The PDK used here is IHP SG13G2 with a modified .lib file: the timing, capacitance and power values were changed, while the .lef, .gds and wire RC files are unchanged. All results below are for the modified .lib, and differ from what the original PDK gives.

[src/rtl/slink_apb_ini_engine.sv]
// S-Link APB initiator engine: buffers decoded request packets, runs them one
// at a time as APB setup/access transfers and returns a typed response packet.
module slink_apb_ini_engine #(
  parameter int         ADDR_WIDTH       = 32,
  parameter int         DATA_WIDTH       = 32,
  parameter int         REQ_DEPTH        = 4,
  parameter int         TIMEOUT_WIDTH    = 16,
  parameter logic [7:0] APB_READ_DT      = 8'h24,
  parameter logic [7:0] APB_READ_RSP_DT  = 8'h25,
  parameter logic [7:0] APB_WRITE_DT     = 8'h26,
  parameter logic [7:0] APB_WRITE_RSP_DT = 8'h27
) (
  input  logic                                           apb_clk,
  input  logic                                           apb_reset,
  input  logic                                           enable,
  input  logic [TIMEOUT_WIDTH-1:0]                       swi_timeout_cycles,
  input  logic [2:0]                                     swi_pprot,
  input  logic                                           req_valid,
  output logic                                           req_ready,
  input  logic [7:0]                                     req_data_id,
  input  logic [ADDR_WIDTH+DATA_WIDTH+DATA_WIDTH/8-1:0]  req_payload,
  output logic [ADDR_WIDTH-1:0]                          apb_paddr,
  output logic                                           apb_pwrite,
  output logic                                           apb_psel,
  output logic                                           apb_penable,
  output logic [DATA_WIDTH-1:0]                          apb_pwdata,
  output logic [DATA_WIDTH/8-1:0]                        apb_pstrb,
  output logic [2:0]                                     apb_pprot,
  input  logic [DATA_WIDTH-1:0]                          apb_prdata,
  input  logic                                           apb_pready,
  input  logic                                           apb_pslverr,
  output logic                                           rsp_valid,
  input  logic                                           rsp_ready,
  output logic [7:0]                                     rsp_data_id,
  output logic [15:0]                                    rsp_word_count,
  output logic [DATA_WIDTH+7:0]                          rsp_payload,
  output logic                                           invalid_pkt,
  output logic [7:0]                                     invalid_cnt
);

  localparam int SW   = DATA_WIDTH / 8;
  localparam int PW   = ADDR_WIDTH + DATA_WIDTH + SW;
  localparam int PTRW = $clog2(REQ_DEPTH);
  localparam logic [PTRW:0]          CNT_ONE  = 1;
  localparam logic [PTRW:0]          CNT_FULL = REQ_DEPTH;
  localparam logic [PTRW-1:0]        PTR_ONE  = 1;
  localparam logic [TIMEOUT_WIDTH-1:0] TO_ONE = 1;
  localparam logic [15:0]            RD_WC    = 16'(SW + 1);

  typedef enum logic [1:0] {S_IDLE, S_SETUP, S_ACCESS, S_RESP} state_t;

  state_t state, state_nxt;

  // request FIFO
  logic [7:0]      fifo_id [REQ_DEPTH];
  logic [PW-1:0]   fifo_pl [REQ_DEPTH];
  logic [PTRW-1:0] wr_ptr, rd_ptr;
  logic [PTRW:0]   count, count_nxt;
  logic            full_q, empty;
  logic            push, pop;

  logic [7:0]      head_id;
  logic [PW-1:0]   head_pl;
  logic            head_ok, head_wr, can_pop;

  // FSM control strobes
  logic load, drop, finish, wd_clr, wd_inc, expire;

  logic [TIMEOUT_WIDTH-1:0] wd_cnt;
  logic                     write_q;
  logic [7:0]               status;

  assign empty     = (count == '0);
  assign req_ready = enable && !full_q;
  assign push      = req_valid && req_ready;
  assign head_id   = fifo_id[rd_ptr];
  assign head_pl   = fifo_pl[rd_ptr];
  assign head_wr   = (head_id == APB_WRITE_DT);
  assign head_ok   = head_wr || (head_id == APB_READ_DT);
  assign can_pop   = enable && !empty;

  // Expiry only fires on the last allowed ACCESS cycle; pready wins if both.
  assign expire = !apb_pready && (swi_timeout_cycles != '0) &&
                  (wd_cnt == swi_timeout_cycles - TO_ONE);

  always_comb begin
    count_nxt = count;
    case ({push, pop})
      2'b10:   count_nxt = count + CNT_ONE;
      2'b01:   count_nxt = count - CNT_ONE;
      default: count_nxt = count;
    endcase
  end

  // FIFO storage, no reset needed: only entries below count are ever read
  always_ff @(posedge apb_clk) begin
    if (push) begin
      fifo_id[wr_ptr] <= req_data_id;
      fifo_pl[wr_ptr] <= req_payload;
    end
  end

  // FIFO pointers, occupancy and registered full flag
  always_ff @(posedge apb_clk) begin
    if (apb_reset) begin
      wr_ptr <= '0;
      rd_ptr <= '0;
      count  <= '0;
      full_q <= 1'b0;
    end else begin
      if (push) wr_ptr <= wr_ptr + PTR_ONE;
      if (pop)  rd_ptr <= rd_ptr + PTR_ONE;
      count  <= count_nxt;
      full_q <= (count_nxt == CNT_FULL);
    end
  end

  // state register
  always_ff @(posedge apb_clk) begin
    if (apb_reset) state <= S_IDLE;
    else           state <= state_nxt;
  end

  // next-state logic
  always_comb begin
    state_nxt = state;
    case (state)
      S_IDLE:   if (can_pop && head_ok) state_nxt = S_SETUP;
      S_SETUP:  state_nxt = S_ACCESS;
      S_ACCESS: if (apb_pready || expire) state_nxt = S_RESP;
      S_RESP:   if (rsp_ready) state_nxt = (can_pop && head_ok) ? S_SETUP : S_IDLE;
      default:  state_nxt = S_IDLE;
    endcase
  end

  // control strobes; invalid heads are only ever dropped from IDLE
  always_comb begin
    pop    = 1'b0;
    load   = 1'b0;
    drop   = 1'b0;
    finish = 1'b0;
    wd_clr = 1'b0;
    wd_inc = 1'b0;
    case (state)
      S_IDLE: if (can_pop) begin
        pop  = 1'b1;
        load = head_ok;
        drop = !head_ok;
      end
      S_SETUP:  wd_clr = 1'b1;
      S_ACCESS: begin
        finish = apb_pready || expire;
        wd_inc = !(apb_pready || expire);
      end
      S_RESP: if (rsp_ready && can_pop && head_ok) begin
        pop  = 1'b1;
        load = 1'b1;
      end
      default: ;
    endcase
  end

  // APB phase flags, registered from the next state
  always_ff @(posedge apb_clk) begin
    if (apb_reset) begin
      apb_psel    <= 1'b0;
      apb_penable <= 1'b0;
    end else begin
      apb_psel    <= (state_nxt == S_SETUP) || (state_nxt == S_ACCESS);
      apb_penable <= (state_nxt == S_ACCESS);
    end
  end

  // transfer fields: loaded on pop, cleared when the transfer ends so they
  // read 0 whenever psel is low
  always_ff @(posedge apb_clk) begin
    if (apb_reset || finish) begin
      apb_paddr  <= '0;
      apb_pwdata <= '0;
      apb_pstrb  <= '0;
      apb_pprot  <= '0;
      apb_pwrite <= 1'b0;
    end else if (load) begin
      apb_paddr  <= head_pl[ADDR_WIDTH-1:0];
      apb_pwdata <= head_wr ? head_pl[ADDR_WIDTH +: DATA_WIDTH] : '0;
      apb_pstrb  <= head_wr ? head_pl[ADDR_WIDTH+DATA_WIDTH +: SW] : '0;
      apb_pprot  <= swi_pprot;
      apb_pwrite <= head_wr;
    end
  end

  // write_q survives the end of the transfer to type the response
  always_ff @(posedge apb_clk) begin
    if (apb_reset)  write_q <= 1'b0;
    else if (load)  write_q <= head_wr;
  end

  // PREADY watchdog counter
  always_ff @(posedge apb_clk) begin
    if (apb_reset || wd_clr) wd_cnt <= '0;
    else if (wd_inc)         wd_cnt <= wd_cnt + TO_ONE;
  end

  // finishing without pready can only mean the watchdog expired
  assign status = {6'b0, !apb_pready, apb_pready && apb_pslverr};

  // response packet, held until accepted
  always_ff @(posedge apb_clk) begin
    if (apb_reset) begin
      rsp_valid      <= 1'b0;
      rsp_data_id    <= '0;
      rsp_word_count <= '0;
      rsp_payload    <= '0;
    end else begin
      rsp_valid <= (state_nxt == S_RESP);
      if (finish) begin
        if (write_q) begin
          rsp_data_id    <= APB_WRITE_RSP_DT;
          rsp_word_count <= 16'd1;
          rsp_payload    <= {{DATA_WIDTH{1'b0}}, status};
        end else begin
          rsp_data_id    <= APB_READ_RSP_DT;
          rsp_word_count <= RD_WC;
          rsp_payload    <= {status, apb_pready ? apb_prdata : {DATA_WIDTH{1'b0}}};
        end
      end
    end
  end

  // dropped-packet pulse and saturating counter
  always_ff @(posedge apb_clk) begin
    if (apb_reset) begin
      invalid_pkt <= 1'b0;
      invalid_cnt <= '0;
    end else begin
      invalid_pkt <= drop;
      if (drop && invalid_cnt != 8'hFF) invalid_cnt <= invalid_cnt + 8'd1;
    end
  end

endmodule

[config.mk]
export PLATFORM = ihp-sg13g2
export DESIGN_NAME = slink_apb_ini_engine
export DESIGN_NICKNAME = d
export VERILOG_FILES = /design/src/rtl/slink_apb_ini_engine.sv
export SDC_FILE = /design/constraint.sdc
export NUM_CORES = 1
export LEC_CHECK = 0
export ABC_AREA = 1
export BUFFER_PORTS_ARGS = -buffer_cell sg13g2_buf_2
export CORE_AREA = 35 35 305 308
export DETAILED_ROUTE_END_ITERATION = 8
export DIE_AREA = 0 0 340 343
export LIB_FILES = /design/modified/sg13g2_stdcell_typ_1p20V_25C.lib
export PLACE_DENSITY = 0.78
export SLEW_MARGIN = 30
export SYNTH_ARGS = -nofsm -noshare
export SYNTH_HDL_FRONTEND = slang
export SYNTH_SLANG_ARGS = --single-unit
[constraint.sdc]
create_clock -name apb_clk -period 2.8 [get_ports apb_clk]
set_input_delay 0.56 -clock apb_clk [delete_from_list [all_inputs] [get_ports apb_clk]]
set_output_delay 0.56 -clock apb_clk [all_outputs]
set_load 0.005 [all_outputs]
[ihp-sg13g2_excerpts/config.mk]
# Excerpt of ihp-sg13g2/config.mk
# The design's config.mk overrides what is set with ?=.
export DONT_USE_CELLS += \
sg13g2_lgcp_1 \
sg13g2_sighold \
sg13g2_slgcp_1 \
sg13g2_dfrbp_2
export IO_PLACER_V ?= Metal2
export IO_PLACER_H ?= Metal3
export CORE_MARGIN ?= 17.5
export PLACE_DENSITY ?= 0.65
export MIN_ROUTING_LAYER    ?= Metal2
export MAX_ROUTING_LAYER    ?= Metal5
[ihp-sg13g2_excerpts/tech.lef]
# Excerpt of ihp-sg13g2/lef/sg13g2_tech.lef
LAYER Metal1
  TYPE ROUTING ;
  DIRECTION HORIZONTAL ;
  PITCH 0.42 ;
  WIDTH 0.16 ;
END Metal1
LAYER Metal2
  TYPE ROUTING ;
  DIRECTION VERTICAL ;
  PITCH 0.48 ;
  WIDTH 0.20 ;
END Metal2
LAYER Metal3
  TYPE ROUTING ;
  DIRECTION HORIZONTAL ;
  PITCH 0.42 ;
  WIDTH 0.20 ;
END Metal3
LAYER Metal4
  TYPE ROUTING ;
  DIRECTION VERTICAL ;
  PITCH 0.48 ;
  WIDTH 0.20 ;
END Metal4
LAYER Metal5
  TYPE ROUTING ;
  DIRECTION HORIZONTAL ;
  PITCH 0.42 ;
  WIDTH 0.20 ;
END Metal5
# Excerpt of ihp-sg13g2/lef/sg13g2_stdcell.lef
SITE CoreSite
  CLASS CORE ;
  SIZE 0.48 BY 3.78 ;
END CoreSite
[ihp-sg13g2_excerpts/setRC.tcl]
# Excerpt of ihp-sg13g2/setRC.tcl
# kohm/um and pF/um, for estimates until the routed wires are extracted.
set_layer_rc -layer Metal2 -resistance 2.53519E-03 -capacitance 1.69121E-04
set_layer_rc -layer Metal3 -resistance 1.54329E-03 -capacitance 1.82832E-04
set_layer_rc -layer Metal4 -resistance 6.31424E-04 -capacitance 1.66454E-04
set_layer_rc -layer Metal5 -resistance 6.84051E-04 -capacitance 8.57431E-05
set_wire_rc -signal -resistance 2.07259E-03 -capacitance 1.73072E-04
set_wire_rc -clock -resistance 2.48603E-03 -capacitance 1.44812E-04
[ihp-sg13g2_excerpts/modified/cells.lib]
/* modified .lib: these are not the original PDK's values */
/* An excerpt, not the whole library; the values are the modified ones that the flow read. Cells:
   for some kinds of gate, the type with the most instances after synthesis of the first run. Some
   cells of the worst setup path after layout of the first run are included. Delay tables are given
   for some arcs of that path, cut to the rows and columns near its slews and loads. Where several
   tables fit an arc's edges, the slowest sets its delay; tables that set no delay on this path are
   left out. The other tables are samples, cut to their first index points. Everything else is left
   out. */
/* /design/modified/sg13g2_stdcell_typ_1p20V_25C.lib (modified) */
library (sg13g2_stdcell_typ_1p20V_25C) {
  delay_model : table_lookup;
  capacitive_load_unit (1,pf);
  leakage_power_unit : "1pW";
  time_unit : "1ns";
  voltage_unit : "1V";
  input_threshold_pct_fall : 50;
  input_threshold_pct_rise : 50;
  nom_voltage : 1.2;
  output_threshold_pct_fall : 50;
  output_threshold_pct_rise : 50;
  slew_lower_threshold_pct_fall : 20;
  slew_lower_threshold_pct_rise : 20;
  slew_upper_threshold_pct_fall : 80;
  slew_upper_threshold_pct_rise : 80;
  power_lut_template (POWER_7x7ds1) {
    variable_1 : input_transition_time;
    variable_2 : total_output_net_capacitance;
  }
  lu_table_template (TIMING_DELAY_7x7ds1) {
    variable_1 : input_net_transition;
    variable_2 : total_output_net_capacitance;
  }
  power_lut_template (passive_POWER_7x1ds1) {
    variable_1 : input_transition_time;
  }
  cell (sg13g2_a21oi_1) {
    area : 9.072;
    cell_leakage_power : 78.9891;
    pin (Y) {
      direction : "output";
      function : "!((A1*A2)+B1)";
      timing () {
        related_pin : "A1";
        timing_sense : negative_unate;
        timing_type : combinational;
        cell_rise (TIMING_DELAY_7x7ds1) {
          index_1 ("0.0186, 0.0966");
          index_2 ("0.001, 0.0234");
          values ( \
            "0.055354, 0.21087", \
            "0.0857244, 0.249171" \
          );
        }
      }
      internal_power () {
        related_pin : "B1";
        rise_power (POWER_7x7ds1) {
          index_1 ("0.0186, 0.0966");
          index_2 ("0.001, 0.0234, 0.039");
          values ( \
            "0.00158744, 0.00190417, 0.00187495", \
            "0.00154536, 0.00172801, 0.00176201" \
          );
        }
      }
    }
    pin (A1) {
      direction : "input";
      capacitance : 0.00373726;
    }
    pin (A2) {
      direction : "input";
      capacitance : 0.00378137;
    }
    pin (B1) {
      direction : "input";
      capacitance : 0.00356908;
    }
  }
  cell (sg13g2_and2_1) {
    area : 9.072;
    cell_leakage_power : 132.106;
    pin (X) {
      direction : "output";
      function : "(A*B)";
      timing () {
        related_pin : "A";
        timing_sense : positive_unate;
        timing_type : combinational;
        cell_rise (TIMING_DELAY_7x7ds1) {
          index_1 ("0.0186, 0.0966");
          index_2 ("0.001, 0.0234, 0.039");
          values ( \
            "0.0563529, 0.11482, 0.151967", \
            "0.0837141, 0.143008, 0.180091" \
          );
        }
      }
    }
    pin (A) {
      direction : "input";
      capacitance : 0.00277139;
    }
    pin (B) {
      direction : "input";
      capacitance : 0.00276437;
    }
  }
  cell (sg13g2_buf_1) {
    area : 7.2576;
    cell_leakage_power : 90.4599;
    pin (X) {
      direction : "output";
      function : "A";
    }
    pin (A) {
      direction : "input";
      capacitance : 0.00242183;
    }
  }
  cell (sg13g2_buf_8) {
    area : 23.5872;
    pin (X) {
      direction : "output";
      function : "A";
      timing () {
        related_pin : "A";
        timing_sense : positive_unate;
        timing_type : combinational;
        cell_rise (TIMING_DELAY_7x7ds1) {
          index_1 ("0.0966, 0.174");
          index_2 ("0.001, 0.1872");
          values ( \
            "0.0927417, 0.166018", \
            "0.117093, 0.192313" \
          );
        }
      }
    }
    pin (A) {
      direction : "input";
      capacitance : 0.00916538;
    }
  }
  cell (sg13g2_dfrbpq_1) {
    area : 48.9888;
    cell_leakage_power : 393.097;
    pin (Q) {
      direction : "output";
      function : "IQ";
      timing () {
        related_pin : "CLK";
        timing_sense : non_unate;
        timing_type : rising_edge;
        cell_rise (TIMING_DELAY_7x7ds1) {
          index_1 ("0.0186, 0.0966");
          index_2 ("0.001, 0.0234");
          values ( \
            "0.104729, 0.148443", \
            "0.129902, 0.174" \
          );
        }
      }
    }
    pin (CLK) {
      direction : "input";
      capacitance : 0.00396064;
      internal_power () {
        rise_power (passive_POWER_7x1ds1) {
          index_1 ("0.0186, 0.0966");
          values ( \
            "0.00905838, 0.00874161" \
          );
        }
      }
    }
    pin (D) {
      direction : "input";
      capacitance : 0.00203006;
    }
    pin (RESET_B) {
      direction : "input";
      capacitance : 0.00727392;
    }
    ff (IQ,IQN) {
      clear : "RESET_B'";
      clocked_on : "CLK";
      next_state : "D";
    }
  }
  cell (sg13g2_inv_1) {
    area : 5.4432;
    cell_leakage_power : 58.593;
    pin (Y) {
      direction : "output";
      function : "!(A)";
      timing () {
        related_pin : "A";
        timing_sense : negative_unate;
        timing_type : combinational;
        cell_rise (TIMING_DELAY_7x7ds1) {
          index_1 ("0.0186, 0.0966");
          index_2 ("0.001, 0.0234");
          values ( \
            "0.0176856, 0.0730113", \
            "0.0342567, 0.109546" \
          );
        }
      }
    }
    pin (A) {
      direction : "input";
      capacitance : 0.00410045;
    }
  }
  cell (sg13g2_mux2_1) {
    area : 18.144;
    cell_leakage_power : 261.119;
    pin (X) {
      direction : "output";
      function : "(!S*A0)+(S*A1)";
      timing () {
        related_pin : "A0";
        timing_sense : positive_unate;
        timing_type : combinational;
        cell_rise (TIMING_DELAY_7x7ds1) {
          index_1 ("0.0186, 0.0966, 0.174");
          index_2 ("0.001, 0.0234");
          values ( \
            "0.049768, 0.0942547", \
            "0.0721395, 0.116836", \
            "0.0873632, 0.132622" \
          );
        }
      }
    }
    pin (A0) {
      direction : "input";
      capacitance : 0.00305861;
    }
    pin (A1) {
      direction : "input";
      capacitance : 0.00317307;
    }
    pin (S) {
      direction : "input";
      capacitance : 0.00555534;
    }
  }
  cell (sg13g2_nand2_1) {
    area : 7.2576;
    cell_leakage_power : 103.182;
    pin (Y) {
      direction : "output";
      function : "!(A*B)";
    }
    pin (A) {
      direction : "input";
      capacitance : 0.00334768;
    }
    pin (B) {
      direction : "input";
      capacitance : 0.00345462;
    }
  }
  cell (sg13g2_nand2_2) {
    area : 10.8864;
    pin (Y) {
      direction : "output";
      function : "!(A*B)";
      timing () {
        related_pin : "A";
        timing_sense : negative_unate;
        timing_type : combinational;
        cell_fall (TIMING_DELAY_7x7ds1) {
          index_1 ("0.174, 0.3294");
          index_2 ("0.001, 0.0468, 0.078");
          values ( \
            "0.0677145, 0.230544, 0.310551", \
            "0.0854958, 0.293907, 0.387436" \
          );
        }
      }
    }
    pin (A) {
      direction : "input";
      capacitance : 0.00648628;
    }
    pin (B) {
      direction : "input";
      capacitance : 0.00662723;
    }
  }
  cell (sg13g2_nand3_1) {
    area : 9.072;
    pin (Y) {
      direction : "output";
      function : "!(A*B*C)";
      timing () {
        related_pin : "A";
        timing_sense : negative_unate;
        timing_type : combinational;
        cell_fall (TIMING_DELAY_7x7ds1) {
          index_1 ("0.0186, 0.0966, 0.174, 0.3294");
          index_2 ("0.001, 0.0234, 0.039");
          values ( \
            "0.0492012, 0.201872, 0.306103", \
            "0.0777511, 0.243131, 0.347955", \
            "0.0959092, 0.282608, 0.389507", \
            "0.121124, 0.348552, 0.466059" \
          );
        }
      }
    }
    pin (A) {
      direction : "input";
      capacitance : 0.00334053;
    }
    pin (B) {
      direction : "input";
      capacitance : 0.00349101;
    }
    pin (C) {
      direction : "input";
      capacitance : 0.00345584;
    }
  }
  cell (sg13g2_nor2_1) {
    area : 7.2576;
    cell_leakage_power : 83.7527;
    pin (Y) {
      direction : "output";
      function : "!(A+B)";
      internal_power () {
        related_pin : "B";
        rise_power (POWER_7x7ds1) {
          index_1 ("0.0186, 0.0966, 0.174");
          index_2 ("0.001, 0.0234, 0.039");
          values ( \
            "0.00201821, 0.00239569, 0.00239796", \
            "0.00194284, 0.00216684, 0.00219893", \
            "0.00208206, 0.00214686, 0.00216406" \
          );
        }
      }
    }
    pin (A) {
      direction : "input";
      capacitance : 0.0040441;
    }
    pin (B) {
      direction : "input";
      capacitance : 0.00388235;
    }
  }
  cell (sg13g2_nor2b_2) {
    area : 12.7008;
    pin (Y) {
      direction : "output";
      function : "!(A+!B_N)";
      timing () {
        related_pin : "A";
        timing_sense : negative_unate;
        timing_type : combinational;
        cell_rise (TIMING_DELAY_7x7ds1) {
          index_1 ("0.0186, 0.0966");
          index_2 ("0.001, 0.0468");
          values ( \
            "0.0227342, 0.123519", \
            "0.0379659, 0.14966" \
          );
        }
        cell_fall (TIMING_DELAY_7x7ds1) {
          index_1 ("0.0186, 0.0966, 0.174");
          index_2 ("0.001, 0.0468");
          values ( \
            "0.0148386, 0.0563968", \
            "0.0290787, 0.0905849", \
            "0.0365718, 0.116295" \
          );
        }
      }
    }
    pin (A) {
      direction : "input";
      capacitance : 0.00754329;
    }
    pin (B_N) {
      direction : "input";
      capacitance : 0.00356503;
    }
  }
  cell (sg13g2_nor3_2) {
    area : 16.3296;
    pin (Y) {
      direction : "output";
      function : "!(A+B+C)";
      timing () {
        related_pin : "A";
        timing_sense : negative_unate;
        timing_type : combinational;
        cell_rise (TIMING_DELAY_7x7ds1) {
          index_1 ("0.0186, 0.0966");
          index_2 ("0.001, 0.0468");
          values ( \
            "0.0516671, 0.20314", \
            "0.0702189, 0.223385" \
          );
        }
      }
    }
    pin (A) {
      direction : "input";
      capacitance : 0.00766039;
    }
    pin (B) {
      direction : "input";
      capacitance : 0.00764989;
    }
    pin (C) {
      direction : "input";
      capacitance : 0.00741056;
    }
  }
  cell (sg13g2_o21ai_1) {
    area : 9.072;
    cell_leakage_power : 153.234;
    pin (Y) {
      direction : "output";
      function : "!((A1+A2)*B1)";
      timing () {
        related_pin : "A1";
        timing_sense : negative_unate;
        timing_type : combinational;
        cell_rise (TIMING_DELAY_7x7ds1) {
          index_1 ("0.0186, 0.0966, 0.174");
          index_2 ("0.001, 0.0234");
          values ( \
            "0.0528048, 0.176665", \
            "0.0753252, 0.202265", \
            "0.0899684, 0.224174" \
          );
        }
      }
    }
    pin (A1) {
      direction : "input";
      capacitance : 0.00343898;
    }
    pin (A2) {
      direction : "input";
      capacitance : 0.00340741;
    }
    pin (B1) {
      direction : "input";
      capacitance : 0.00327382;
    }
  }
  cell (sg13g2_or3_1) {
    area : 12.7008;
    cell_leakage_power : 71.9346;
    pin (X) {
      direction : "output";
      function : "(A+B+C)";
      timing () {
        related_pin : "A";
        timing_sense : positive_unate;
        timing_type : combinational;
        cell_rise (TIMING_DELAY_7x7ds1) {
          index_1 ("0.0186, 0.0966");
          index_2 ("0.001, 0.0234, 0.039");
          values ( \
            "0.0581008, 0.118977, 0.158316", \
            "0.0948978, 0.156129, 0.195432" \
          );
        }
      }
    }
    pin (A) {
      direction : "input";
      capacitance : 0.00308713;
    }
    pin (B) {
      direction : "input";
      capacitance : 0.00300788;
    }
    pin (C) {
      direction : "input";
      capacitance : 0.00285967;
    }
  }
  cell (sg13g2_tiehi) {
    area : 7.2576;
    cell_leakage_power : 59.8081;
    pin (L_HI) {
      direction : "output";
      function : "1";
    }
  }
  cell (sg13g2_xnor2_1) {
    area : 14.5152;
    cell_leakage_power : 122.703;
    pin (Y) {
      direction : "output";
      function : "!(A^B)";
      timing () {
        related_pin : "B";
        timing_sense : positive_unate;
        timing_type : combinational;
        when : "A";
        cell_rise (TIMING_DELAY_7x7ds1) {
          index_1 ("0.0186, 0.0966");
          index_2 ("0.001, 0.0234, 0.039");
          values ( \
            "0.0755598, 0.149735, 0.197251", \
            "0.111367, 0.187215, 0.235173" \
          );
        }
      }
    }
    pin (A) {
      direction : "input";
      capacitance : 0.00792672;
    }
    pin (B) {
      direction : "input";
      capacitance : 0.00717452;
    }
  }
}
The following results are with the modified .lib, not the original.
# The excerpt's cells in the synthesized netlist of the first run
# cell n area_um2
set synth_cell_usage {}
lappend synth_cell_usage {dfrbpq_1 454 22240.9}
lappend synth_cell_usage {nor2_1 339 2460.3}
lappend synth_cell_usage {a21oi_1 289 2621.8}
lappend synth_cell_usage {nand2_1 248 1799.9}
lappend synth_cell_usage {o21ai_1 198 1796.3}
lappend synth_cell_usage {inv_1 198 1077.8}
lappend synth_cell_usage {buf_1 170 1233.8}
lappend synth_cell_usage {nor3_2 65 1061.4}
lappend synth_cell_usage {mux2_1 49 889.1}
lappend synth_cell_usage {nand3_1 39 353.8}
lappend synth_cell_usage {xnor2_1 11 159.7}
lappend synth_cell_usage {buf_8 5 117.9}
lappend synth_cell_usage {nand2_2 4 43.5}
lappend synth_cell_usage {nor2b_2 3 38.1}
lappend synth_cell_usage {or3_1 1 12.7}
lappend synth_cell_usage {and2_1 1 9.1}
lappend synth_cell_usage {tiehi 1 7.3}
lappend synth_cell_usage {{types not in the excerpt (15)} 318 3597.2}
lappend synth_cell_usage {total 2393 39520.5}

# Worst setup path after layout of the first run, arc by arc
# Extracted parasitics: loads include the wires, and delays are computed at the effective capacitance, not at the whole load.
dict set report layout_path_start {
  path_type {in2reg}
  input_arrival_ns 0.5600
}
# cell pins edges wire_delay_in_ns input_slew_ns load_pF cell_delay_ns
set layout_path_arcs {}
lappend layout_path_arcs {buf_2 {A -> X} {fall -> fall} 0.0001 0.0002 0.0237 0.0820}
lappend layout_path_arcs {nor3_2 {A -> Y} {fall -> rise} 0.0002 0.0471 0.0275 0.1462}
lappend layout_path_arcs {nand3_1 {A -> Y} {rise -> fall} 0.0007 0.1485 0.0079 0.1449}
lappend layout_path_arcs {nor4_2 {D -> Y} {fall -> rise} 0.0001 0.1162 0.0225 0.1650}
lappend layout_path_arcs {nand2_2 {A -> Y} {rise -> fall} 0.0002 0.1803 0.0391 0.2049}
lappend layout_path_arcs {nor4_2 {D -> Y} {fall -> rise} 0.0005 0.1755 0.0208 0.1695}
lappend layout_path_arcs {nor2b_1 {A -> Y} {rise -> fall} 0.0003 0.1747 0.0050 0.0537}
lappend layout_path_arcs {nor2_1 {A -> Y} {fall -> rise} 0.0000 0.0366 0.0094 0.0719}
lappend layout_path_arcs {xnor2_1 {B -> Y} {rise -> rise} 0.0001 0.0696 0.0079 0.1222}
lappend layout_path_arcs {nor3_2 {A -> Y} {rise -> fall} 0.0000 0.1124 0.0128 0.0589}
lappend layout_path_arcs {nor2b_2 {A -> Y} {fall -> rise} 0.0002 0.0379 0.0119 0.0511}
lappend layout_path_arcs {nor2b_2 {A -> Y} {rise -> fall} 0.0001 0.0496 0.0184 0.0392}
lappend layout_path_arcs {nor2b_1 {A -> Y} {fall -> rise} 0.0001 0.0330 0.0244 0.1332}
lappend layout_path_arcs {buf_8 {A -> X} {rise -> rise} 0.0002 0.1572 0.0650 0.1371}
lappend layout_path_arcs {buf_1 {A -> X} {rise -> rise} 0.0007 0.0483 0.0381 0.1673}
lappend layout_path_arcs {buf_1 {A -> X} {rise -> rise} 0.0007 0.1589 0.0392 0.2083}
lappend layout_path_arcs {nor3_1 {C -> Y} {rise -> fall} 0.0006 0.1638 0.0110 0.0729}
lappend layout_path_arcs {nor3_2 {B -> Y} {fall -> rise} 0.0002 0.0545 0.0055 0.0712}
dict set report layout_path_end {
  arrival_ns 2.6643
  required_ns 3.1243
  path_slack_ns 0.4600
}

The following results are with the modified .lib, not the original.
==> results of run 1 <==
registers in the layout (all words and copies together) (netlist names), named ones only:
signal and flops:
fifo_pl 272, rsp_payload 34, apb_paddr 32, apb_pwdata 32, fifo_id 32, wd_cnt 16, invalid_cnt 8, apb_pstrb 4
apb_pprot 3, count 3, rd_ptr 2, rsp_data_id 2, state 2, wr_ptr 2, apb_penable 1, apb_psel 1
apb_pwrite 1, full_q 1, invalid_pkt 1, rsp_valid 1, rsp_word_count 1, write_q 1
critical path, cell delays in order:
cell and delay (ns):
buf_2 0.08, nor3_2 0.15, nand3_1 0.14, nor4_2 0.16, nand2_2 0.20, nor4_2 0.17, nor2b_1 0.05, nor2_1 0.07
xnor2_1 0.12, nor3_2 0.06, nor2b_2 0.05, nor2b_2 0.04, nor2b_1 0.13, buf_8 0.14, buf_1 0.17, buf_1 0.21
nor3_1 0.07, nor3_2 0.07
worst paths after layout:
kind	startpoint	slack [ns]	cells past startpoint	end
max	swi_timeout_cycles[1]	0.46	18	apb_paddr[27]
max reg2reg	flip-flop	0.83	11	apb_paddr[28]
min reg2reg	fifo_pl[2][26]	0.21	1	fifo_pl[2][26]
min	fifo_pl[2][26]	0.21	1	fifo_pl[2][26]
cells by family (layout without fill, tap and decap cells):
family	Yosys count	after routing	share of synthesized area
flops	454	454	0.563
other cells	2	478	0.000367
compound gates	545	545	0.131
mux	49	49	0.0225
buf+inv	409	793	0.0782
xor+xnor	12	12	0.00441
simple gates	922	922	0.201
power by group through the flow:
stage | Combinational [W] | Sequential (W) | Clock (W)
finish | 0.00260 | 0.00961 | 0.00591
global placement | 0.00242 | 0.00960 | 0
CTS | 0.00256 | 0.00960 | 0.00594
floorplan | 0.00188 | 0.00945 | 0
global route | 0.00294 | 0.00971 | 0.00618
detailed placement | 0.00253 | 0.00965 | 0
layout make-up:
cell class	instances	area (sq um)
Inverter	201	1100
Sequential cell	454	22200
Clock buffer	81	3650
Fill cell	3420	23300
Clock inverter	1	7.26
Tie cell	478	3470
Timing Repair Buffer	510	4440
Multi-Input combinational cell	1528	14200
metrics by stage:
stage          hold slack [ns]  setup WS (ns)  area, sq um  std cells
6_report                 0.207          0.460        49100       3253
5_1_grt                  0.213          0.291        49100       3253
4_1_cts                  0.208          0.522        49100       3253
3_5_place_dp             0.203         0.0862        45400       3171
3_3_place_gp             0.202          0.193        45400       3171
2_1_floorplan            0.196          0.503        43000       2869
cell usage in the layout (no fill, tap or decap), types with 4 or more instances in the layout:
cell and instances:
a21oi_1 289, a221oi_1 36, a22oi_1 21, buf_1 204, buf_16 80, buf_2 289, buf_4 7, buf_8 11
dfrbpq_1 454, inv_1 198, inv_2 4, mux2_1 49, nand2_1 248, nand2_2 4, nand2b_1 5, nand3_1 39
nor2_1 339, nor2_2 17, nor2b_1 67, nor3_1 117, nor3_2 65, nor4_1 9, nor4_2 7, o21ai_1 198
tiehi 454, tielo 24, xnor2_1 11
per-layer routing:
metal   vias to the layer above  part of all wire  GRT usage
Metal5                        -           0.00013          0
Metal4                        2             0.030   0.000611
Metal3                      437              0.42      0.141
Metal2                     8318              0.55      0.243
Metal1                     9481                 -          -
==> summary.txt, run 1 <==
CRITICAL PATH
---------------------------------------------------------------------------------
CP endpoint kind ...................................................    flip-flop
Worst-path maximum fanout ..........................................            8
Worst setup path class .............................................       in2reg
Startpoint Class ...................................................    input pin
Arrival time at the worst endpoint .................................      2.66 ns
Critical Path RT ...................................................      3.12 ns

DIE
---------------------------------------------------------------------------------
Die boundary height ................................................  343 microns
Die Outline Area ................................................... 117,000 sq um
Standard cell core area ............................................ 72,400 sq um
Std cell rows ......................................................           71
Number of tapcells .................................................            0
Initial cell density of the core ...................................        0.546
I/O Pins ...........................................................          283
Die span in x ......................................................  340 microns

ROUTE
---------------------------------------------------------------------------------
Wl on Metal2 ....................................................... 47,700 microns
Total wire length .................................................. 86,100 microns
Metal3 wire len .................................................... 35,800 microns
Via Count ..........................................................       18,200
Avg WL per Cell .................................................... 26.5 microns
Detailed-router iteration count before antenna repair ..............            5
Number of nets with antenna violations after routing ...............            0
Iter 0 DRT Violations ..............................................          980
Length of routed Metal4 wiring ..................................... 2570 microns
Vias/cell ..........................................................         5.61
Drc violations .....................................................            0

TIMING
---------------------------------------------------------------------------------
Worst relative slew slack ..........................................        0.822
Fin crit share .....................................................        0.836
Final hold violation count .........................................            0
Unrepaired setup endpoints after global routing ....................           no
Worst setup skew after layout ......................................   0.00785 ns
Slew @ Worst Pin ...................................................     0.446 ns
Pins over their fanout limit .......................................            1
Max Freq ...........................................................    0.427 GHz
Fin crit period ....................................................      2.34 ns
Total of endpoints with negative setup slack in the final report ...            0
Total Negative Setup Slacks ........................................         0 ns
Max Transition Viols Final .........................................            0

FINAL LAYOUT
---------------------------------------------------------------------------------
Area growth from synthesis to layout ...............................        24.2%
Core occupancy in the finished layout ..............................        0.678
Fin nets ...........................................................        3,381
Antenna diode instance count .......................................            0
Fraction of final layout cells sized beyond drive strength 1 .......        0.150

POWER
---------------------------------------------------------------------------------
Internal power of the cells ........................................     0.0134 W
Net Switching ......................................................    0.00476 W
Total leakage power ................................................      1720 nW
Part of the total power dissipated in the clock network ............        0.326
Part of the total power dissipated in sequential elements ..........        0.530
Total Power Consumption ............................................     0.0181 W
Power per cell area ................................................  369 nW/um^2
Combinational fraction of design power .............................        0.143
Switching part of the total power ..................................        0.263
Peak ir drop on the vdd network ....................................      3.96 mV

SYNTH
---------------------------------------------------------------------------------
Sequential area share after synthesis ..............................        0.563
Most used standard cells in the synthesized netlist ................ dfrbpq_1, nor2_1, a21oi_1, nand2_1
Area contributors post-synth ....................................... dfrbpq_1, a21oi_1, nor2_1
Post-synth top flop ................................................     dfrbpq_1
Share of Yosys cell area claimed by the top area cell type .........        0.563
Count of distinct cell types in the synthesized netlist ............           32
Total number of yosys warnings .....................................            1
Mean instance size in the synthesized netlist ......................   16.5 sq um
Post-synthesis cell count ..........................................        2,393
Most instantiated library cell after synthesis .....................     dfrbpq_1
Number of flip-flops and latches in the synthesized netlist ........          454
Library cell occupying the most area in the post-synthesis netlist .     dfrbpq_1
Area of the mapped netlist ......................................... 39,500 sq um

PLACEMENT
---------------------------------------------------------------------------------
Detailed placement HPWL ............................................ 69,000 microns
Final estimated routing congestion in global placement .............        0.553
Number of buffers added on ports ...................................          258

CLOCK TREE
---------------------------------------------------------------------------------
Root Buffer Master .................................................        buf_8
Clock tree from TritonCTS ..........................................        built
Hold_buf cts .......................................................            0
Clk sink count .....................................................          454
Worst-case clock buffer depth ......................................            3
Clock network latency to the later pin of the worst-skew pair ......      0.41 ns
Worst-path clk slew ................................................      0.03 ns
Setup Buffers After CTS ............................................            0
Number of levels in the clock H-tree ...............................            4
CTS Buf Count ......................................................           74
Number of gates resized after CTS ..................................            0

HOLD PATH
---------------------------------------------------------------------------------
Worst min-delay path category ......................................      reg2reg

GLOBAL ROUTING
---------------------------------------------------------------------------------
Grt ovf ............................................................            0
Wire length of the first global-routing pass ....................... 131,000 microns
Total Routing Usage GR .............................................       0.0938
Number of global-route vias before repair ..........................       18,500
Antenna violations before repair ...................................            0
Pin count of the biggest net entering global routing ...............           17

JOB
---------------------------------------------------------------------------------
Maximum capacitance violations .....................................            0

OUTCOME
---------------------------------------------------------------------------------
Violated checks .................................................... fanout limit
Outcome ............................................................ complete, but fails checks

Note: power is estimated with default switching activity, not from simulation.
==> inputs of run 2 (changes only) <==
- ABC_AREA: 1 -> 0
- CORE_AREA: 35 35 305 308 -> 35 35 301 304
- DIE_AREA: 0 0 340 343 -> 0 0 336 339
- clock period: 2.8 -> 2.4 ns (I/O delays scaled with it)
The following results are with the modified .lib, not the original.
==> run 2 against run 1 <==
The run still ends with fanout limit unresolved; sequential cell count unchanged; combinational power increased by 27%; final area decreased by 3.0%; highest routed layer is now Metal4.
==> summary.txt, run 2 <==
ROUTE
----------------------------------------------------------------------------------
Via Count ...........................................................       13,700   was 18,200
Avg WL per Cell ..................................................... 30.5 microns   was 26.5 microns
Drc violations ......................................................            0   unchanged
Total wire length ................................................... 74,300 microns   was 86,100 microns
Number of nets with antenna violations after routing ................            0   unchanged
Iter 0 DRT Violations ...............................................          617   was 980
Vias/cell ...........................................................         5.61   about the same
Detailed-router iteration count before antenna repair ...............            4   was 5

SYNTH
----------------------------------------------------------------------------------
Post-synthesis cell count ...........................................        1,633   was 2,393
Post-synth top flop .................................................     dfrbpq_1   unchanged
Number of flip-flops and latches in the synthesized netlist .........          454   unchanged
Most used standard cells in the synthesized netlist ................. dfrbpq_1, mux2_1, buf_1, and2_1, nand2_1   was dfrbpq_1, nor2_1, a21oi_1, nand2_1
Share of Yosys cell area claimed by the top area cell type ..........        0.579   was 0.563
Mean instance size in the synthesized netlist .......................   23.5 sq um   was 16.5 sq um
Area contributors post-synth ........................................ dfrbpq_1, mux2_1, mux4_1   was dfrbpq_1, a21oi_1, nor2_1
Total number of yosys warnings ......................................            1   unchanged
Most instantiated library cell after synthesis ......................     dfrbpq_1   unchanged
Count of distinct cell types in the synthesized netlist .............           36   was 32
Area of the mapped netlist .......................................... 38,400 sq um   was 39,500 sq um
Library cell occupying the most area in the post-synthesis netlist ..     dfrbpq_1   unchanged
Sequential area share after synthesis ...............................        0.579   was 0.563

CLOCK TREE
----------------------------------------------------------------------------------
Number of levels in the clock H-tree ................................            4   unchanged
Root Buffer Master ..................................................        buf_8   unchanged
Number of gates resized after CTS ...................................            0   unchanged
Worst-case clock buffer depth .......................................            3   unchanged
Worst-path clk slew .................................................      0.03 ns   about the same
Clk sink count ......................................................          454   unchanged
Hold_buf cts ........................................................            0   unchanged
Clock network latency to the later pin of the worst-skew pair .......      0.41 ns   about the same
CTS Buf Count .......................................................           74   unchanged
Clock tree from TritonCTS ...........................................        built   unchanged
Setup Buffers After CTS .............................................            0   unchanged

DIE
----------------------------------------------------------------------------------
I/O Pins ............................................................          283   unchanged
Die span in x .......................................................  336 microns   was 340 microns
Std cell rows .......................................................           70   was 71
Die Outline Area .................................................... 114,000 sq um   was 117,000 sq um
Number of tapcells ..................................................            0   unchanged
Standard cell core area ............................................. 70,400 sq um   was 72,400 sq um
Initial cell density of the core ....................................        0.546   about the same
Die boundary height .................................................  339 microns   was 343 microns

OUTCOME
----------------------------------------------------------------------------------
Violated checks ..................................................... fanout limit   unchanged
Outcome ............................................................. complete, but fails checks   unchanged

POWER
----------------------------------------------------------------------------------
Total Power Consumption .............................................     0.0211 W   was 0.0181 W
Peak ir drop on the vdd network .....................................      7.09 mV   was 3.96 mV
Total leakage power .................................................      1720 nW   about the same
Power per cell area .................................................  442 nW/um^2   was 369 nW/um^2

CRITICAL PATH
----------------------------------------------------------------------------------
Critical Path RT ....................................................      2.73 ns   was 3.12 ns
Cell breakdown of the critical path ................................. nor2b_1, nand4_1, nand3_1, nand3_1, nand2b_1, buf_2, buf_2, buf_1, nand2_1, o21ai_1, and2_1   was buf_2, nor3_2, nand3_1, nor4_2, nand2_2, nor4_2, nor2b_1, nor2_1, xnor2_1, nor3_2, nor2b_2, nor2b_2, nor2b_1, buf_8, buf_1, buf_1, nor3_1, nor3_2
Startpoint Class ....................................................    flip-flop   was input pin
Worst-path maximum fanout ...........................................            8   unchanged
Worst setup path class ..............................................      reg2reg   was in2reg
Arrival time at the worst endpoint ..................................      2.40 ns   was 2.66 ns
CP max stage cell ...................................................     nand2b_1   was buf_1
Max incr delay on CP ................................................      0.35 ns   was 0.21 ns
Total buffers and inverters traversed by the critical path ..........            3   was 4
Worst path top cell family by delay ................................. simple AND/OR/NAND/NOR gates   unchanged
CP endpoint kind ....................................................    flip-flop   unchanged

TIMING
----------------------------------------------------------------------------------
Unrepaired setup endpoints after global routing .....................           no   unchanged
Worst relative slew slack ...........................................        0.816   was 0.822
Final Worst Setup Slack .............................................     0.333 ns   was 0.460 ns
Pins over their fanout limit ........................................            1   unchanged
Worst setup skew after layout .......................................   0.00604 ns   was 0.00785 ns
Final hold violation count ..........................................            0   unchanged
Total of endpoints with negative setup slack in the final report ....            0   unchanged
Total Negative Setup Slacks .........................................         0 ns   unchanged
Fin crit period .....................................................      2.07 ns
Max Freq ............................................................    0.484 GHz
Fin crit share ......................................................        0.861
Slew @ Worst Pin ....................................................     0.461 ns   was 0.446 ns
Max Transition Viols Final ..........................................            0   unchanged
Post-Route Hold Slack ...............................................     0.206 ns   was 0.207 ns

FINAL LAYOUT
----------------------------------------------------------------------------------
Area growth from synthesis to layout ................................        24.0%   was 24.2%
Largest regs ........................................................ fifo_pl (272), rsp_payload (34)   unchanged
Fin nets ............................................................        2,564   was 3,381
Fraction of final layout cells sized beyond drive strength 1 ........        0.156   was 0.150
Core occupancy in the finished layout ...............................        0.677   was 0.678
Most frequent cells in the layout ................................... dfrbpq_1, tiehi, mux2_1   was dfrbpq_1, tiehi, nor2_1
Top reg by flops ....................................................      fifo_pl   unchanged
Antenna diode instance count ........................................            0   unchanged
Flip-flop count of the largest register, all copies and words added .          272   unchanged

PLACEMENT
----------------------------------------------------------------------------------
Detailed placement HPWL ............................................. 58,700 microns   was 69,000 microns
Number of buffers added on ports ....................................          258   unchanged
Final estimated routing congestion in global placement ..............        0.530   was 0.553
Pre-CTS worst setup slack ...........................................   -0.0382 ns   was 0.0862 ns

GLOBAL ROUTING
----------------------------------------------------------------------------------
Pin count of the biggest net entering global routing ................           17   unchanged
Total Routing Usage GR ..............................................       0.0830   was 0.0938
Antenna violations before repair ....................................            0   unchanged
Grt ovf .............................................................            0   unchanged
Wire length of the first global-routing pass ........................ 111,000 microns   was 131,000 microns
Number of global-route vias before repair ...........................       14,700   was 18,500

HOLD PATH
----------------------------------------------------------------------------------
Worst min-delay path category .......................................      reg2reg   unchanged

JOB
----------------------------------------------------------------------------------
Maximum capacitance violations ......................................            0   unchanged

run 2: cell types whose count changed in the layout (fill, tap and decap cells not counted), sizes merged, moves of 25 or more:
| cell | before | now |
|---|---|---|
| and2 | 1 | 114 |
| o21ai | 198 | 58 |
| mux2 | 49 | 381 |
| nand3 | 39 | 14 |
| a21oi | 289 | 26 |
| nor3 | 182 | 14 |
| buf | 591 | 497 |
| inv | 202 | 31 |
| mux4 | 0 | 69 |
| nor2 | 356 | 49 |
| a221oi | 36 | 7 |
| nand2 | 252 | 100 |
run 2: per-layer routing:
layer	GRT usage	vias to the layer above	routed length [microns]
Metal5	0	-	0
Metal3	0.123	161	30200
Metal4	0.000765	0	962
Metal1	-	7231	-
Metal2	0.217	6281	43200
run 2: cells by family (layout without fill, tap and decap cells):
family | Yosys count | count (layout) | synth area share
XOR/XNOR | 25 | 25 | 0.00945
AO/OA/AOI/OAI | 98 | 98 | 0.0248
flip-flops | 454 | 454 | 0.579
AND/OR/NAND/NOR | 403 | 403 | 0.0928
buffers and inverters | 201 | 528 | 0.0452
other | 2 | 478 | 0.000378
multiplexers | 450 | 450 | 0.248
run 2: final timing paths:
path	from	to	slack, ns	cells after the start
worst min register to register	fifo_pl[3][48]	fifo_pl[3][48]	0.21	1
worst min-delay path	fifo_pl[3][48]	fifo_pl[3][48]	0.21	1
worst max register to register	flip-flop	apb_pwdata[6]	0.33	11
worst max-delay path	flip-flop	apb_pwdata[6]	0.33	11
run 2: worst reg2reg max path, stage delays in order, from the launching register on:
cell and delay [ns]:
dfrbpq_1 0.22, nor2b_1 0.12, nand4_1 0.18, nand3_1 0.21, nand3_1 0.20, nand2b_1 0.35, buf_2 0.22, buf_2 0.14
buf_1 0.15, nand2_1 0.09, o21ai_1 0.06, and2_1 0.07
run 2: cell type report:
class	count	area, sq um
Inverter	30	163
Sequential cell	454	22200
Timing Repair Buffer	416	3660
Clock buffer	81	3650
Clock inverter	1	7.26
Multi-Input combinational cell	976	14400
Tie cell	478	3470
Fill cell	3105	22700
run 2: power by group:
group	switching, W	internal, W
sequential	0.000641	0.0103
combinational	0.00162	0.00167
clock	0.00270	0.00415
run 2: per-stage QoR:
step	std cells	area [sq um]
3_5_place_dp	2354	44000
4_1_cts	2436	47600
5_1_grt	2436	47600
3_3_place_gp	2354	44000
6_report	2436	47600
2_1_floorplan	2109	41900
==> inputs of run 3 (changes only) <==
- RECOVER_POWER: default -> 25
The following results are with the modified .lib, not the original.
==> run 3 against run 2 <==
The run still ends with fanout limit unresolved; register-to-register slack hardly changed; clock-buffer cell count unchanged; combinational power about the same; sequential share of layout area is 0.25 points higher; worst setup slack worse by 0.0072 ns; clock skew about the same; critical path depth is the same.
==> summary.txt, run 3 (synthesis results as in run 2) <==
OUTCOME
----------------------------------------------------------------------------------
Outcome ............................................................. complete, but fails checks   unchanged
Violated checks ..................................................... fanout limit   unchanged

CLOCK TREE
----------------------------------------------------------------------------------
Setup Buffers After CTS .............................................            0   unchanged
Root Buffer Master ..................................................        buf_8   unchanged
Clk sink count ......................................................          454   unchanged
Clock network latency to the later pin of the worst-skew pair .......      0.41 ns   about the same
Number of gates resized after CTS ...................................            0   unchanged
Clock tree from TritonCTS ...........................................        built   unchanged
Worst-path clk slew .................................................      0.03 ns   about the same
Worst-case clock buffer depth .......................................            3   unchanged
CTS Buf Count .......................................................           74   unchanged
Hold_buf cts ........................................................            0   unchanged
Number of levels in the clock H-tree ................................            4   unchanged

GLOBAL ROUTING
----------------------------------------------------------------------------------
Antenna violations before repair ....................................            0   unchanged
Total Routing Usage GR ..............................................       0.0830   unchanged
Pin count of the biggest net entering global routing ................           17   unchanged
Grt ovf .............................................................            0   unchanged
Number of global-route vias before repair ...........................       14,700   unchanged
Wire length of the first global-routing pass ........................ 111,000 microns   unchanged

ROUTE
----------------------------------------------------------------------------------
Number of nets with antenna violations after routing ................            0   unchanged
Total wire length ................................................... 74,100 microns   was 74,300 microns
Drc violations ......................................................            0   unchanged
Detailed-router iteration count before antenna repair ...............            4   unchanged
Iter 0 DRT Violations ...............................................          612   was 617
Vias/cell ...........................................................         5.62   was 5.61
Avg WL per Cell ..................................................... 30.4 microns   was 30.5 microns
Via Count ...........................................................       13,700   about the same

TIMING
----------------------------------------------------------------------------------
Fin crit share ......................................................        0.864   was 0.861
Unrepaired setup endpoints after global routing .....................           no   unchanged
Worst setup skew after layout .......................................   0.00630 ns   was 0.00604 ns
Final Worst Setup Slack .............................................     0.326 ns   was 0.333 ns
Max Freq ............................................................    0.482 GHz   was 0.484 GHz
Max Transition Viols Final ..........................................            0   unchanged
Fin crit period .....................................................      2.07 ns   about the same
Pins over their fanout limit ........................................            1   unchanged
Total of endpoints with negative setup slack in the final report ....            0   unchanged
Worst relative slew slack ...........................................        0.818   was 0.816
Final hold violation count ..........................................            0   unchanged
Slew @ Worst Pin ....................................................     0.457 ns   was 0.461 ns

CRITICAL PATH
----------------------------------------------------------------------------------
Startpoint Class ....................................................    flip-flop   unchanged
CP max stage cell ...................................................     nand2b_1   unchanged
Worst setup path class ..............................................      reg2reg   unchanged
Max incr delay on CP ................................................      0.35 ns   about the same
CP endpoint kind ....................................................    flip-flop   unchanged
Worst-path maximum fanout ...........................................            8   unchanged
Arrival time at the worst endpoint ..................................      2.41 ns   was 2.40 ns
Critical Path RT ....................................................      2.73 ns   about the same
Cell breakdown of the critical path ................................. nor2b_1, nand4_1, nand3_1, nand3_1, nand2b_1, buf_2, buf_2, buf_1, nand2_1, o21ai_1, and2_1   unchanged

FINAL LAYOUT
----------------------------------------------------------------------------------
Top reg by flops ....................................................      fifo_pl   unchanged
Fraction of final layout cells sized beyond drive strength 1 ........        0.104   was 0.156
Largest regs ........................................................ fifo_pl (272), rsp_payload (34)   unchanged
Antenna diode instance count ........................................            0   unchanged
Area of all placed cells without fillers ............................ 47,400 sq um   was 47,600 sq um
Most frequent cells in the layout ................................... dfrbpq_1, tiehi, mux2_1   unchanged
Final Non-Filler Cells ..............................................        2,436   unchanged
Filler instances ....................................................        3,172   was 3,105
Flip-flop count of the largest register, all copies and words added .          272   unchanged
Fin nets ............................................................        2,564   unchanged
Area growth from synthesis to layout ................................        23.3%   was 24.0%
Core occupancy in the finished layout ...............................        0.673   was 0.677

JOB
----------------------------------------------------------------------------------
Maximum capacitance violations ......................................            0   unchanged

DIE
----------------------------------------------------------------------------------
Die boundary height .................................................  339 microns   unchanged
Std cell rows .......................................................           70   unchanged
Initial cell density of the core ....................................        0.546   unchanged
Die Outline Area .................................................... 114,000 sq um   unchanged
Standard cell core area ............................................. 70,400 sq um   unchanged
I/O Pins ............................................................          283   unchanged
Number of tapcells ..................................................            0   unchanged
Die span in x .......................................................  336 microns   unchanged

POWER
----------------------------------------------------------------------------------
Peak ir drop on the vdd network .....................................      7.06 mV   was 7.09 mV
Total leakage power .................................................      1720 nW   about the same
Total Power Consumption .............................................     0.0210 W   was 0.0211 W
Power per cell area .................................................  444 nW/um^2   was 442 nW/um^2

PLACEMENT
----------------------------------------------------------------------------------
Number of placed instances with taps included .......................        2,354   unchanged
Placed instance area ................................................ 44,000 sq um   unchanged
Pre-CTS worst setup slack ...........................................   -0.0382 ns   unchanged
Final estimated routing congestion in global placement ..............        0.530   unchanged
Detailed placement HPWL ............................................. 58,700 microns   unchanged
Number of buffers added on ports ....................................          258   unchanged

HOLD PATH
----------------------------------------------------------------------------------
Worst min-delay path category .......................................      reg2reg   unchanged

-- run 3: metal layers --
layer / up-vias / GRT usage / wire [microns]
Metal1: 7231 / - / -
Metal2: 6268 / 0.217 / 43000
Metal4: 4 / 0.000765 / 1070
Metal5: - / 0 / 13
Metal3: 180 / 0.123 / 30000
-- run 3: area by class of cell --
class                      count  area (sq um)  share of cell area
tie                          478          3470              0.0733
inverter                      30           163             0.00345
sequential                   454         22200               0.470
timing repair buffer         416          3400              0.0719
clock buffer                  81          3650              0.0771
multi-input combinational    976         14400               0.305
clock inverter                 1          7.26            0.000153
-- run 3: report_power, final --
part           internal (W)  switching [W]
sequential           0.0103       0.000639
clock               0.00415        0.00270
combinational       0.00165        0.00162
total                0.0161        0.00495
-- run 3: path summary, 6_finish.rpt --
path	from	to	slack, ns	cells past startpoint
worst max-delay path	flip-flop	apb_pwdata[6]	0.33	11
worst min register to register	fifo_pl[3][48]	fifo_pl[3][48]	0.21	1
worst min-delay path	fifo_pl[3][48]	fifo_pl[3][48]	0.21	1
worst max register to register	flip-flop	apb_pwdata[6]	0.33	11
-- run 3: critical path, delay by kind of cell (launching register included) --
family          cells  cell delay, ns
simple gates        7            1.22
flops               1            0.22
compound gates      1            0.06
buf+inv             3            0.51
-- run 3: through the flow --
stage,TNS [ns],hold WS (ns)
floorplan,0,0.195
global placement,0,0.201
detailed placement,-0.157,0.202
CTS,0,0.185
global route,0,0.178
finish,0,0.206
